$ cat config.mk
export PLATFORM = asap7
export DESIGN_NAME = alu_arbiter
export DESIGN_NICKNAME = d
export VERILOG_FILES = /design/src/rtl/alu_arbiter.sv
export SDC_FILE = /design/constraint.sdc
export NUM_CORES = 1
export LEC_CHECK = 0
export BUFFER_PORTS_ARGS = -buffer_cell BUFx2_ASAP7_75t_R
export CAP_MARGIN = 20
export CORE_ASPECT_RATIO = 1.25
export CORE_UTILIZATION = 30
export CORNER = WC
export DETAILED_ROUTE_END_ITERATION = 8
export PLACE_DENSITY = 0.69
export SLEW_MARGIN = 20
export SYNTH_ARGS = -nofsm -noshare
export SYNTH_HDL_FRONTEND = slang
export SYNTH_SLANG_ARGS = --single-unit
$ cat constraint.sdc
# times in ps, capacitances in fF
create_clock -name clk_i -period 570 [get_ports clk_i]
set_clock_uncertainty 5 [all_clocks]
set_input_delay 28.5 -clock clk_i [delete_from_list [all_inputs] [get_ports clk_i]]
set_output_delay 28.5 -clock clk_i [all_outputs]
set_load 2 [all_outputs]
$ cat src/rtl/alu_arbiter.sv
// alu_arbiter: round-robin sharing of one combinational ALU between
// NUM_REQ requesters, with a one-deep tagged response register.
module alu_arbiter #(
  parameter int NUM_REQ = 2,
  parameter int ID_W    = (NUM_REQ > 1) ? $clog2(NUM_REQ) : 1
) (
  input  logic                    clk_i,
  input  logic                    rst_i,
  input  logic [NUM_REQ-1:0]      req_valid_i,
  output logic [NUM_REQ-1:0]      req_ready_o,
  input  logic [4*NUM_REQ-1:0]    req_op_i,
  input  logic [32*NUM_REQ-1:0]   req_src1_i,
  input  logic [32*NUM_REQ-1:0]   req_src2_i,
  output logic [3:0]              alu_op_o,
  output logic [31:0]             alu_src1_o,
  output logic [31:0]             alu_src2_o,
  input  logic [31:0]             alu_result_i,
  input  logic                    alu_zero_i,
  output logic                    rsp_valid_o,
  input  logic                    rsp_ready_i,
  output logic [ID_W-1:0]         rsp_id_o,
  output logic [31:0]             rsp_result_o,
  output logic                    rsp_zero_o
);

  logic            rsp_valid_q, rsp_valid_d;
  logic [ID_W-1:0] rsp_id_q, rsp_id_d;
  logic [31:0]     rsp_result_q, rsp_result_d;
  logic            rsp_zero_q, rsp_zero_d;
  logic [ID_W-1:0] ptr_q, ptr_d;

  logic            can_issue;
  logic            found;
  logic            grant;
  int              win;

  // Search upward from ptr (wrapping) for the first valid requester.
  always_comb begin
    int idx;
    found = 1'b0;
    win   = 0;
    for (int i = 0; i < NUM_REQ; i++) begin
      idx = int'(ptr_q) + i;
      if (idx >= NUM_REQ) idx = idx - NUM_REQ;
      if (!found && req_valid_i[idx]) begin
        found = 1'b1;
        win   = idx;
      end
    end
  end

  // Grant only when the response slot is free or draining, never in reset.
  always_comb begin
    can_issue = !rsp_valid_q || rsp_ready_i;
    grant     = found && can_issue && !rst_i;
    for (int k = 0; k < NUM_REQ; k++) begin
      req_ready_o[k] = grant && (win == k);
    end
  end

  // Route the winner's fields to the ALU; idle drive is all zeros.
  always_comb begin
    alu_op_o   = 4'h0;
    alu_src1_o = 32'h0;
    alu_src2_o = 32'h0;
    if (grant) begin
      alu_op_o   = req_op_i[4*win +: 4];
      alu_src1_o = req_src1_i[32*win +: 32];
      alu_src2_o = req_src2_i[32*win +: 32];
    end
  end

  // Response register and pointer next-state: accept wins over drain.
  always_comb begin
    rsp_valid_d  = rsp_valid_q;
    rsp_id_d     = rsp_id_q;
    rsp_result_d = rsp_result_q;
    rsp_zero_d   = rsp_zero_q;
    ptr_d        = ptr_q;
    if (grant) begin
      rsp_valid_d  = 1'b1;
      rsp_id_d     = ID_W'(win);
      rsp_result_d = alu_result_i;
      rsp_zero_d   = alu_zero_i;
      ptr_d        = (win == NUM_REQ-1) ? '0 : ID_W'(win + 1);
    end else if (rsp_valid_q && rsp_ready_i) begin
      rsp_valid_d = 1'b0;
    end
  end

  // State registers with synchronous reset.
  always_ff @(posedge clk_i) begin
    if (rst_i) begin
      rsp_valid_q  <= 1'b0;
      rsp_id_q     <= '0;
      rsp_result_q <= 32'h0;
      rsp_zero_q   <= 1'b0;
      ptr_q        <= '0;
    end else begin
      rsp_valid_q  <= rsp_valid_d;
      rsp_id_q     <= rsp_id_d;
      rsp_result_q <= rsp_result_d;
      rsp_zero_q   <= rsp_zero_d;
      ptr_q        <= ptr_d;
    end
  end

  assign rsp_valid_o  = rsp_valid_q;
  assign rsp_id_o     = rsp_id_q;
  assign rsp_result_o = rsp_result_q;
  assign rsp_zero_o   = rsp_zero_q;

endmodule

== Yosys cells after proc, flatten, opt, wreduce, memory -nomap -nowiden ==
Cells that the tools add are included.
Widths: inputs -> output; s select.
Word-level totals
  ROM bits: 0
  output and inout port bits: 105
  bits in latches: 0
  RAM bits: 0
  flip-flop bits (word level): 36
  logic and storage cells: 47
  input bits: 174
  memories kept: 0
Cells by class
  eq/ne operators: 1
  div/mod/pow operators: 0
  shift-type cells: 3
  reduce and logical (&&, ||, !) cells: 12
  $mul: 0
  multiplexer cells: 18
  $add $sub $neg: 4
  order comparisons: 4
  bitwise gates (word level): 0
Operator list (count)
  $mux 32: 6
  $shiftx 64x32->32: 2
  $lt 32x3->1 const B: 2
  $eq 32x2->1 const B: 1
  $logic_not 32->1: 1
  $shiftx 8x32->4: 1
  $mux 1: 11
  $logic_and 1x1->1: 6
  $mux 4: 1
  $logic_not 1->1: 3
  $sub 1x2->3 const B: 1
  $sub 2x2->3 const B: 1
  $add 1x1->2 const B: 1
  $ge 1x2->1 const B: 1
  $ge 2x2->1 const B: 1
  $reduce_bool 2->1: 1
  $add 1x1->1 const B: 1
  $logic_or 1x1->1: 1

== Depth between registers and ports, before layout ==
Gate-level depths: netlist of run 1.
  word-level depth: 12
  depth in mapped cells: 5
  mapped depth without buffers: 3

== Worst setup path after synthesis of run 1 ==
OpenSTA, ideal clock, no wires.
  path kind: reg2out
  start: register rsp_valid_q (netlist: rsp_valid_o)
  end: output port alu_op_o[3]
  data required time: 536.5 ps
  cell stages (with the launch flop): 6
  setup slack: 217.8 ps
  path buffers: 2
  arrival time: 318.7 ps
  cells stage by stage: DFFHQNx1 > OR2x6 > AND4x2 > BUFx6f > AO32x1 > BUFx3
Between the ends
  word-level cells in the longest chain between the ends: 5
Ends and longest elaborated chain
  start, declared: line 26  | logic rsp_valid_q, rsp_valid_d;
  start signal, assigned: line 100  | rsp_valid_q <= rsp_valid_d;
  $logic_not 1->1: line 54  | can_issue = !rsp_valid_q || rsp_ready_i;
  $logic_or 1x1->1: line 54
  $logic_and 1x1->1 (2 in series): line 55  | grant = found && can_issue && !rst_i;
  $mux 4: line 66  | if (grant) begin
  end, declared: line 14  | output logic [3:0] alu_op_o,
No other way between the ends.

== Final worst setup path of run 1 ==
  start: register rsp_valid_q (netlist: rsp_valid_o)
  end: output port alu_src1_o[13]
Between the ends
  word-level cells in the longest chain between the ends: 5
Ends and longest elaborated chain
  $logic_not 1->1: line 54
  $logic_or 1x1->1: line 54
  $logic_and 1x1->1 (2 in series): line 55
  $mux 32: line 66
  end, declared: line 15  | output logic [31:0] alu_src1_o,
No other way between the ends.

==> run summary, run 1 <==
Run status
• finished clean — status

Critical path
• OR2x6 -> AND4x2 -> BUFx3 -> AO32x1 -> BUFx2 — Critical Path, Cell by Cell
• DFFHQNx1 — CP max stage cell
• 70 — critical-path maximum fanout
• rsp_valid_o — origin of the critical flop-to-flop path
• 512 ps — arrival time worst endpoint
• buffers and inverters — cell class contributing the biggest share of worst-path delay
• 4 — FF-to-FF path depth
• output pin — Crit. End Element
• 537 ps — required time of the critical path
• 196 ps — minimum setup slack among reg-to-reg paths
• rsp_result_o[7] — critical register-to-register path endpoint
• 99 ps — CP max stage delay
• register — element type at the critical path start
• 2 — buffer and inverter count on the worst path
• register to output pin — Worst Path Class, Setup

CTS
• 5 — total clock buffers created by CTS
• built — clock tree from TritonCTS
• 36 — count of clock tree sinks
• 2 — number of buffers on the longest clock path
• 79 ps — worst-skew pair later-pin latency
• 2 — number of levels the H-tree was split into
• 33 ps — Clock transition at path regs
• BUFx4 — cell at the root of the clock tree

Cells and area
• 68.8% — share of cells above drive strength 1
• 595 — fill cell count
• 0 — diodes inserted
• 54.2% — Syn-to-layout area delta
• 57.6 sq um — final non-filler cell area
• 16.2 sq um — Multi-input gate area
• BUFx2 — leading cell type in the layout, fill and taps excluded
• 10.5 sq um — area used by sequential logic in the layout
• 345 x BUFx2, 68 x AO32x1, 36 x INVx1, 36 x DFFHQNx1, 34 x OA211x2 — most frequent cells in the layout
• 749 — final net count

Power and ir drop
• 0.751 uW — Leak
• 3170 nW/um^2 — power density over the cells
• 37.1% — power share of the combinational group
• 51.3 uW — switching power of the nets
• 28.1% — net switching fraction of the power
• 131 uW — Int Power
• 0.00181 V — maximum vdd drop
• 35.8% — sequential cell fraction of total power
• 27.1% — Clk network pwr share

Detailed routing
• 1360 microns — wire length after detailed routing
• 6.58 — vias per cell
• 0 — Final ANT Viol Nets
• 94 — first-iteration detailed-routing DRC count
• 4 — number of detailed-route iterations in the first pass
• 4,383 — Vias
• 0 — drc violations
• 2.03 microns — DR WL/cell

STA
• 545 ps — post-route minimum period
• 95.7% — crit share post-route
• 0 — setup violators final
• 22.1% — tightest slew margin relative to the limit
• false — setup repair after global routing missed its margin
• 0 ps — total negative setup slack
• 1.83 GHz — Peak Freq
• 249 ps — pin slew with the least headroom to its limit
• 0 — final hold vios
• 0 — final count of pins violating max slew

Placed design
• 1060 microns — placed wire-length estimate
• 51.7 sq um — dpl cell area
• 278 — Port Buf Inserts
• 0.605 — gp weighted congestion

Synth
• 28.1% — post-synthesis sequential area ratio
• DFFHQNx1 28%, AO32x1 21%, BUFx3 16%, OA211x2 11%, AO21x1 7.7% — most area-consuming cells after synthesis
• 0.116 sq um — Synth Area per Inst
• 1 — synthesis warning total
• 28.1% — post-synth top area share
• 36 — flip-flop and latch count after synthesis
• DFFHQNx1 — cell type contributing the most total cell area after synthesis
• 20 — Synth cell types
• 37.3 sq um — cell area after technology mapping
• 321 — Post-Synthesis Cells
• 495 — Synthesized Nets

Worst hold path
• alu_result_i[9] — Worst Min Path Start
• rsp_result_o[9] — terminating pin of the worst hold path
• 3 — depth of the worst hold-timing path
• input pin to register — Hold/Removal Path Class

GRT
• 0 — remaining global-route overflow
• 71 — pin count of the biggest net entering global routing
• 8.78% — overall global routing resource usage
• 4,243 — number of global-route vias before repair
• 2030 microns — wire length of the first global-routing pass

Flow run
• 0 — max capacitance violation total

Floorplanning
• 279 — number of top-level design ports
• 45 — cell row count
• 173 sq um — die outline area
• 30.9% — Initial Utilization
• 121 sq um — core region area
• 12.0 microns — Die Span X
• 14.5 microns — Die Y-Extent

kinds of logic (layout without fill, tap and decap cells):
kind of cell / after synthesis / after routing / synth area share (%)
simple gates: 8 / 8 / 2.19
flops: 36 / 36 / 28.1
buf+inv: 138 / 393 / 28.5
compound gates: 139 / 139 / 41.2
how the worst max path moves through the flow:
| stage | end | cells after the start | start |
|---|---|---|---|
| 2_1_floorplan | alu_op_o[3] | 5 | rsp_valid_o |
| 3_3_place_gp | alu_src2_o[14] | 6 | rst_i |
| 3_5_place_dp | alu_src2_o[11] | 6 | rst_i |
| 4_1_cts | alu_src2_o[11] | 5 | rsp_valid_o |
| 5_1_grt | alu_src1_o[28] | 5 | rsp_valid_o |
| 6_report | alu_src1_o[13] | 5 | rsp_valid_o |
layout make-up:
| cell class | count | area share (%) |
|---|---|---|
| clock buffers | 8 | 1.98 |
| inverters | 37 | 2.86 |
| multi-input cells | 147 | 28.1 |
| flip-flops and latches | 36 | 18.2 |
| well taps | 90 | 4.56 |
| repair buffers | 348 | 44.2 |
sequential cells by signal, indices dropped and copies added (netlist names):
name          count
rsp_id_o          1
ptr_q             1
rsp_result_o     32
rsp_zero_o        1
rsp_valid_o       1
repair_timing:
item / in CTS / in global routing
setup buffers: 0 / 0
hold buffers: 55 / 10
resized for setup: 0 / 0
endpoints found under the hold margin: 36 / 10
per-stage QoR:
| step | utilization, % | worst slack (ps) | total power [uW] | hold WS (ps) | instances |
|---|---|---|---|---|---|
| floorplan | - | 218 | 110 | 14.8 | 321 |
| global placement | 42.8 | 124 | 129 | 54.8 | 593 |
| detailed placement | 42.8 | 121 | 129 | 56.5 | 593 |
| CTS | 47.1 | 34.1 | 182 | 0.0387 | 656 |
| global route | 47.7 | 8.59 | 188 | 1.44 | 666 |
| finish | 47.7 | 24.7 | 183 | 5.02 | 666 |
cell usage after synthesis, drive strengths merged:
cell	instances
BUF	101
AO32	68
INV	37
DFFHQN	36
OA211	34
AO21	33
AND2	2
NOR2	2
AND4	1
AOI211	1
AOI21	1
AOI221	1
NAND2	1
OA21	1
OR2	1
OR3	1
worst register-to-register path, stage by stage (launching register included):
cell	delay, ps
DFFHQNx1	100
NOR2x1	89
BUFx3	79
OA211x2	54
AO21x1	26
metal layers:
metal / up-vias / routed length, microns / track usage, %
M1: 1647 / - / -
M2: 2124 / 389 / 16.2
M3: 465 / 592 / 15.8
M4: 141 / 248 / 6.34
M5: 2 / 122 / 5.11
M6: 4 / 2 / 0.146
M7: - / 0 / 0
power by group through the flow:
stage | registers [uW] | logic (uW) | clock network, uW
after floorplan | 67.4 | 42.9 | 0
after CTS | 65.4 | 66.8 | 49.9
final | 65.4 | 67.8 | 49.4
after detailed placement | 67.5 | 61.5 | 0
after global routing | 65.6 | 70.7 | 51.7
after global placement | 67.5 | 61.1 | 0
Power figures use the tool's default switching activity.
==> run 2, diff against run 1 <==
==> constraint.sdc (replaced) <==
# times in ps, capacitances in fF
create_clock -name clk_i -period 570 [get_ports clk_i]
set_clock_uncertainty 5 [all_clocks]
set_input_delay 114 -clock clk_i [delete_from_list [all_inputs] [get_ports clk_i]]
set_output_delay 114 -clock clk_i [all_outputs]
set_load 2 [all_outputs]
==> run summary, run 2 (synthesis gave the netlist of run 1 again) <==
Run status
• finished clean — status, unchanged

Power and ir drop
• 3150 nW/um^2 — power density over the cells, was 3170 nW/um^2
• 0.00163 V — maximum vdd drop, was 0.00181 V
• 0.696 uW — Leak, was 0.751 uW

Cells and area
• 42.3% — Syn-to-layout area delta, was 54.2%
• 285 x BUFx2, 68 x AO32x1, 36 x INVx1, 36 x DFFHQNx1, 34 x OA211x2 — most frequent cells in the layout, was 345 x BUFx2, 68 x AO32x1, 36 x INVx1, 36 x DFFHQNx1, 34 x OA211x2
• 32 — number of flip-flops under the largest register name, unchanged
• 0 — diodes inserted, unchanged
• 44.0% — final core utilization, was 47.7%
• BUFx2 — leading cell type in the layout, fill and taps excluded, unchanged
• 626 — fill cell count, was 595
• 65.1% — share of cells above drive strength 1, was 68.8%
• 53.1 sq um — final non-filler cell area, was 57.6 sq um
• 689 — final net count, was 749

STA
• 0 — final count of pins violating max slew, unchanged
• 1.79 GHz — Peak Freq, was 1.83 GHz
• 0 — final hold vios, unchanged
• 558 ps — post-route minimum period, was 545 ps
• 12.3 ps — Setup WS post-layout, was 24.7 ps
• 0 — setup violators final, unchanged
• 97.8% — crit share post-route, was 95.7%
• 43.7% — tightest slew margin relative to the limit, was 22.1%
• 180 ps — pin slew with the least headroom to its limit, was 249 ps

CTS
• 0 — CTS Hold Buffers Added, was 55
• 36 — count of clock tree sinks, unchanged
• BUFx4 — cell at the root of the clock tree, unchanged
• 2 — number of buffers on the longest clock path, unchanged
• 78 ps — worst-skew pair later-pin latency, was 79 ps
• 31 ps — Clock transition at path regs, was 33 ps
• 2 — number of levels the H-tree was split into, unchanged
• 5 — total clock buffers created by CTS, unchanged
• built — clock tree from TritonCTS, unchanged

Critical path
• DFFHQNx1 — CP max stage cell, unchanged
• 2 — buffer and inverter count on the worst path, unchanged
• OR2x6 -> AND4x2 -> BUFx8 -> AO32x1 -> BUFx2 — Critical Path, Cell by Cell, was OR2x6 -> AND4x2 -> BUFx3 -> AO32x1 -> BUFx2
• register — element type at the critical path start, unchanged
• 70 — critical-path maximum fanout, unchanged
• 91 ps — CP max stage delay, was 99 ps
• rsp_valid_o — origin of the worst setup path, unchanged
• 439 ps — arrival time worst endpoint, was 512 ps
• output pin — Crit. End Element, unchanged
• register to output pin — Worst Path Class, Setup, unchanged
• simple AND/OR/NAND/NOR gates — cell class contributing the biggest share of worst-path delay, was buffers and inverters
• rsp_valid_o — origin of the critical flop-to-flop path, unchanged
• 451 ps — required time of the critical path, was 537 ps

Detailed routing
• 6.91 — vias per cell, was 6.58
• 4,185 — Vias, was 4,383
• 4 — number of detailed-route iterations in the first pass, unchanged
• 1310 microns — wire length after detailed routing, was 1360 microns
• 74 — first-iteration detailed-routing DRC count, was 94
• 2.15 microns — DR WL/cell, was 2.03 microns
• 0 — drc violations, unchanged
• 0 — Final ANT Viol Nets, unchanged

GRT
• 8.58% — overall global routing resource usage, was 8.78%
• 71 — pin count of the biggest net entering global routing, unchanged
• 3,946 — number of global-route vias before repair, was 4,243
• 0 — remaining global-route overflow, unchanged
• 1960 microns — wire length of the first global-routing pass, was 2030 microns

Floorplanning
• 14.5 microns — Die Y-Extent, unchanged
• 12.0 microns — Die Span X, unchanged
• 30.9% — Initial Utilization, unchanged
• 173 sq um — die outline area, unchanged
• 45 — cell row count, unchanged
• 121 sq um — core region area, unchanged
• 279 — number of top-level design ports, unchanged

Placed design
• 278 — Port Buf Inserts, unchanged
• 40.9 ps — setup slack at placement, was 121 ps
• 1050 microns — placed wire-length estimate, was 1060 microns
• 51.9 sq um — dpl cell area, was 51.7 sq um
• 0.601 — gp weighted congestion, was 0.605

Worst hold path
• input pin to register — Hold/Removal Path Class, unchanged
• rst_i — Worst Min Path Start, was alu_result_i[9]

Flow run
• 0 — max capacitance violation total, unchanged

==> run 2: power by group <==
part | switching (uW) | internal [uW]
clock network | 19.4 | 20.0
registers | 1.31 | 63.9
logic | 29.2 | 32.9
total | 49.9 | 117
==> run 2: repair_timing <==
item | 4_1_cts | 5_1_grt
setup buffers | 0 | 4
endpoints found under the setup margin | 0 | 66
gates resized for setup | 0 | 1
==> run 2: per-stage QoR <==
step / hold WS (ps) / power [uW] / setup TNS [ps] / instances
2_1_floorplan: 75.3 / 110 / 0 / 321
3_3_place_gp: 81.4 / 129 / 0 / 594
3_5_place_dp: 80.9 / 129 / 0 / 594
4_1_cts: 54.2 / 168 / 0 / 602
5_1_grt: 52.2 / 173 / -1.30 / 606
6_report: 56.3 / 167 / 0 / 606
==> run 2: area by class of cell <==
class / count / area, sq um / area share (%)
timing repair buffer: 288 / 21.3 / 40.1
clock inverter: 1 / 0.0729 / 0.137
sequential: 36 / 10.5 / 19.8
inverter: 37 / 1.65 / 3.10
tap: 90 / 2.62 / 4.94
clock buffer: 7 / 0.787 / 1.48
multi-input combinational: 147 / 16.2 / 30.5
==> run 2: routing by layer <==
| layer | part of all wire, % | vias to the layer above | GRT usage (%) | wire, microns |
|---|---|---|---|---|
| M2 | 30 | 2003 | 16.4 | 387 |
| M1 | - | 1527 | - | - |
| M6 | 0 | 0 | 0 | 0 |
| M5 | 9.2 | 0 | 4.69 | 120 |
| M3 | 42 | 506 | 15.1 | 549 |
| M7 | 0 | - | 0 | 0 |
| M4 | 19 | 149 | 6.43 | 248 |
==> run 2: worst paths after layout <==
kind,end,cells after the start,slack [ps]
worst max-delay path,alu_op_o[2],5,12
worst min-delay path,rsp_valid_o,2,56
worst max register to register,rsp_result_o[18],5,180
worst min register to register,rsp_id_o,1,82
==> run 2: worst register-to-register path, stage delays in order (launching register included) <==
cell and delay [ps]:
DFFHQNx1 92, BUFx2 42, NOR2x1 44, BUFx2 96
OA211x2 67, AO21x1 26
==> run 3, diff against run 2 <==
--- a/config.mk
+++ b/config.mk
@@ -5,13 +5,17 @@
 export SDC_FILE = /design/constraint.sdc
 export NUM_CORES = 1
 export LEC_CHECK = 0
+export ABC_AREA = 1
 export BUFFER_PORTS_ARGS = -buffer_cell BUFx2_ASAP7_75t_R
 export CAP_MARGIN = 20
+export CELL_PAD_IN_SITES_DETAIL_PLACEMENT = 0
+export CELL_PAD_IN_SITES_GLOBAL_PLACEMENT = 1
 export CORE_ASPECT_RATIO = 1.25
+export CORE_MARGIN = 1.5
 export CORE_UTILIZATION = 30
 export CORNER = WC
 export DETAILED_ROUTE_END_ITERATION = 8
-export PLACE_DENSITY = 0.69
+export PLACE_DENSITY = 0.88
 export SLEW_MARGIN = 20
 export SYNTH_ARGS = -nofsm -noshare
 export SYNTH_HDL_FRONTEND = slang
==> run summary, run 3 <==
Run status
• finished clean — status, unchanged

STA
• 0 — final hold vios, unchanged
• 558 ps — post-route minimum period, about the same
• 97.9% — crit share post-route, was 97.8%
• 0 — final count of pins violating max slew, unchanged
• 37.7% — tightest slew margin relative to the limit, was 43.7%
• 1.79 GHz — Peak Freq, about the same
• 12.1 ps — Setup WS post-layout, was 12.3 ps
• 0 — setup violators final, unchanged
• 0 ps — total negative setup slack, unchanged
• 200 ps — pin slew with the least headroom to its limit, was 180 ps

Floorplanning
• 14.0 microns — Die Span X, was 12.0 microns
• 235 sq um — die outline area, was 173 sq um
• 279 — number of top-level design ports, unchanged
• 50 — cell row count, was 45
• 148 sq um — core region area, was 121 sq um
• 30.8% — Initial Utilization, was 30.9%
• 16.8 microns — Die Y-Extent, was 14.5 microns

Synth
• 0.108 sq um — Synth Area per Inst, was 0.116 sq um
• NAND2x1 — most common cell in the netlist
• 206 x NAND2x1, 70 x AOI21x1, 38 x INVx1 — leading cell types by count after synthesis, was 68 x AO32x1, 68 x BUFx3, 36 x DFFHQNx1, 36 x INVx1, 34 x OA211x2
• 39.6% — post-synth top area share, was 28.1%
• 36 — flip-flop and latch count after synthesis, unchanged
• 13 — Synth cell types, was 20
• 45.5 sq um — cell area after technology mapping, was 37.3 sq um
• 0% — Synth async-reset ratio, unchanged
• 1 — synthesis warning total, unchanged
• NAND2x1 40%, DFFHQNx1 23%, AOI21x1 18%, OAI21x1 9.2%, BUFx2 3.8% — most area-consuming cells after synthesis, was DFFHQNx1 28%, AO32x1 21%, BUFx3 16%, OA211x2 11%, AO21x1 7.7%
• 23.1% — post-synthesis sequential area ratio, was 28.1%
• NAND2x1 — cell type contributing the most total cell area after synthesis, was DFFHQNx1
• 423 — Post-Synthesis Cells, was 321
• 597 — Synthesized Nets, was 495
• DFFHQNx1 — ys flop type, unchanged

CTS
• 0 — CTS Hold Buffers Added, unchanged
• 2 — number of levels the H-tree was split into, unchanged
• 36 — count of clock tree sinks, unchanged
• 31 ps — Clock transition at path regs, about the same
• 78 ps — worst-skew pair later-pin latency, about the same
• 5 — total clock buffers created by CTS, unchanged
• BUFx4 — cell at the root of the clock tree, unchanged
• 2 — number of buffers on the longest clock path, unchanged
• built — clock tree from TritonCTS, unchanged

Placed design
• 0.554 — gp weighted congestion, was 0.601
• 1340 microns — placed wire-length estimate, was 1050 microns
• 31.0 ps — setup slack at placement, was 40.9 ps
• 783 — placed instance count, was 594
• 278 — Port Buf Inserts, unchanged

Detailed routing
• 1560 microns — wire length after detailed routing, was 1310 microns
• 5.76 — vias per cell, was 6.91
• 4,560 — Vias, was 4,185
• 1.97 microns — DR WL/cell, was 2.15 microns
• 85 — first-iteration detailed-routing DRC count, was 74
• 0 — drc violations, unchanged
• 4 — number of detailed-route iterations in the first pass, unchanged
• 0 — Final ANT Viol Nets, unchanged

Critical path
• 89 ps — CP max stage delay, was 91 ps
• NAND2x1 -> NAND2x1 -> BUFx10 -> NAND2x1 -> AOI21x1 -> BUFx2 — Critical Path, Cell by Cell, was OR2x6 -> AND4x2 -> BUFx8 -> AO32x1 -> BUFx2
• register — element type at the critical path start, unchanged
• output pin — Crit. End Element, unchanged
• simple AND/OR/NAND/NOR gates — cell class contributing the biggest share of worst-path delay, unchanged
• DFFHQNx1 — CP max stage cell, unchanged
• 69 — critical-path maximum fanout, was 70
• 439 ps — arrival time worst endpoint, about the same
• 2 — buffer and inverter count on the worst path, unchanged
• 451 ps — required time of the critical path, about the same
• register to output pin — Worst Path Class, Setup, unchanged
• NAND2x1 — cell repeated most along the worst path

GRT
• 4,661 — number of global-route vias before repair, was 3,946
• 2350 microns — wire length of the first global-routing pass, was 1960 microns
• 70 — pin count of the biggest net entering global routing, was 71
• 7.67% — overall global routing resource usage, was 8.58%
• 0 — remaining global-route overflow, unchanged

Worst hold path
• input pin to register — Hold/Removal Path Class, unchanged

Power and ir drop
• 197 uW — total design power, was 167 uW
• 0.795 uW — Leak, was 0.696 uW
• 0.00101 V — maximum vdd drop, was 0.00163 V
• 2860 nW/um^2 — power density over the cells, was 3150 nW/um^2

Cells and area
• 0 — diodes inserted, unchanged
• 791 — Layout Cells excl Fill, was 606
• 51.2% — Syn-to-layout area delta, was 42.3%
• BUFx2 — leading cell type in the layout, fill and taps excluded, unchanged
• 44.1% — share of cells above drive strength 1, was 65.1%
• 32 — number of flip-flops under the largest register name, unchanged
• 280 x BUFx2, 206 x NAND2x1, 70 x AOI21x1, 38 x INVx1 — most frequent cells in the layout, was 285 x BUFx2, 68 x AO32x1, 36 x INVx1, 36 x DFFHQNx1, 34 x OA211x2
• 864 — final net count, was 689

Flow run
• 0 — max capacitance violation total, unchanged

==> run 3: changes by cell type after synthesis, sizes merged, moves of 2 or more <==
cell and change:
AND2 -2, AOI21 +69, AO32 -68, INV +4
BUF -70, AO21 -33, NAND2 +205, OAI21 +36
OA211 -34
==> run 3: cell families (layout without fill, tap and decap cells) <==
group,count (synthesis),count (layout),share of synthesized area [%]
AND/OR/NAND/NOR,208,208,40.1
AO/OA/AOI/OAI,107,107,27.4
buffers and inverters,72,340,9.45
flip-flops,36,36,23.1
==> run 3: stage by stage <==
step / util (%) / area, sq um / hold slack [ps]
3_3_place_gp: 45.8 / 67.8 / 89.5
3_5_place_dp: 45.8 / 67.8 / 90.1
2_1_floorplan: - / 45.5 / 92.0
5_1_grt: 46.5 / 68.8 / 47.7
6_report: 46.5 / 68.8 / 51.0
4_1_cts: 46.4 / 68.7 / 48.7
==> run 3: repair_timing <==
action | in CTS | in global routing
endpoints found under the setup margin | 5 | 66
setup buffers | 0 | 0
gates resized for setup | 1 | 4
==> run 3: per-layer routing <==
metal,part of all wire (%),wire length (microns),global-route usage [%]
M2,31,484,14.5
M3,41,631,13.6
M4,17,264,5.08
M5,11,176,4.95
M6,0,0,0
M7,0,0,0
==> run 3: area by class of cell <==
type                    instances  area, sq um
repair buffers                291         21.9
clock inverters                 1       0.0729
fillers                       765         79.2
well taps                     100         2.92
inverters                      41         1.92
multi-input cells             315         30.8
flip-flops and latches         36         10.5
clock buffers                   7        0.787
==> run 3: report_power, final <==
group          leakage, uW  switching, uW  internal, uW  total (uW)
Sequential           0.102           1.52          65.2        66.8
Clock               0.0145           19.1          20.0        39.1
Combinational        0.678           51.7          38.6        90.9
Total                0.795           72.3           124         197
==> run 3: worst reg2reg max path, stage delays in order, from the launching register on <==
cell,delay [ps]
DFFHQNx1,94
NOR2x2,38
NOR2x2,40
BUFx3,111
OA21x2,79
==> run 3: path summary, 6_finish.rpt <==
check / start / to / slack [ps] / cells past startpoint
setup / recovery: ptr_q / alu_src1_o[4] / 12 / 6
hold / removal: rst_i / rsp_id_o / 51 / 2
setup reg to reg: rsp_valid_o / rsp_valid_o / 186 / 4
hold reg to reg: rsp_id_o / rsp_id_o / 90 / 3
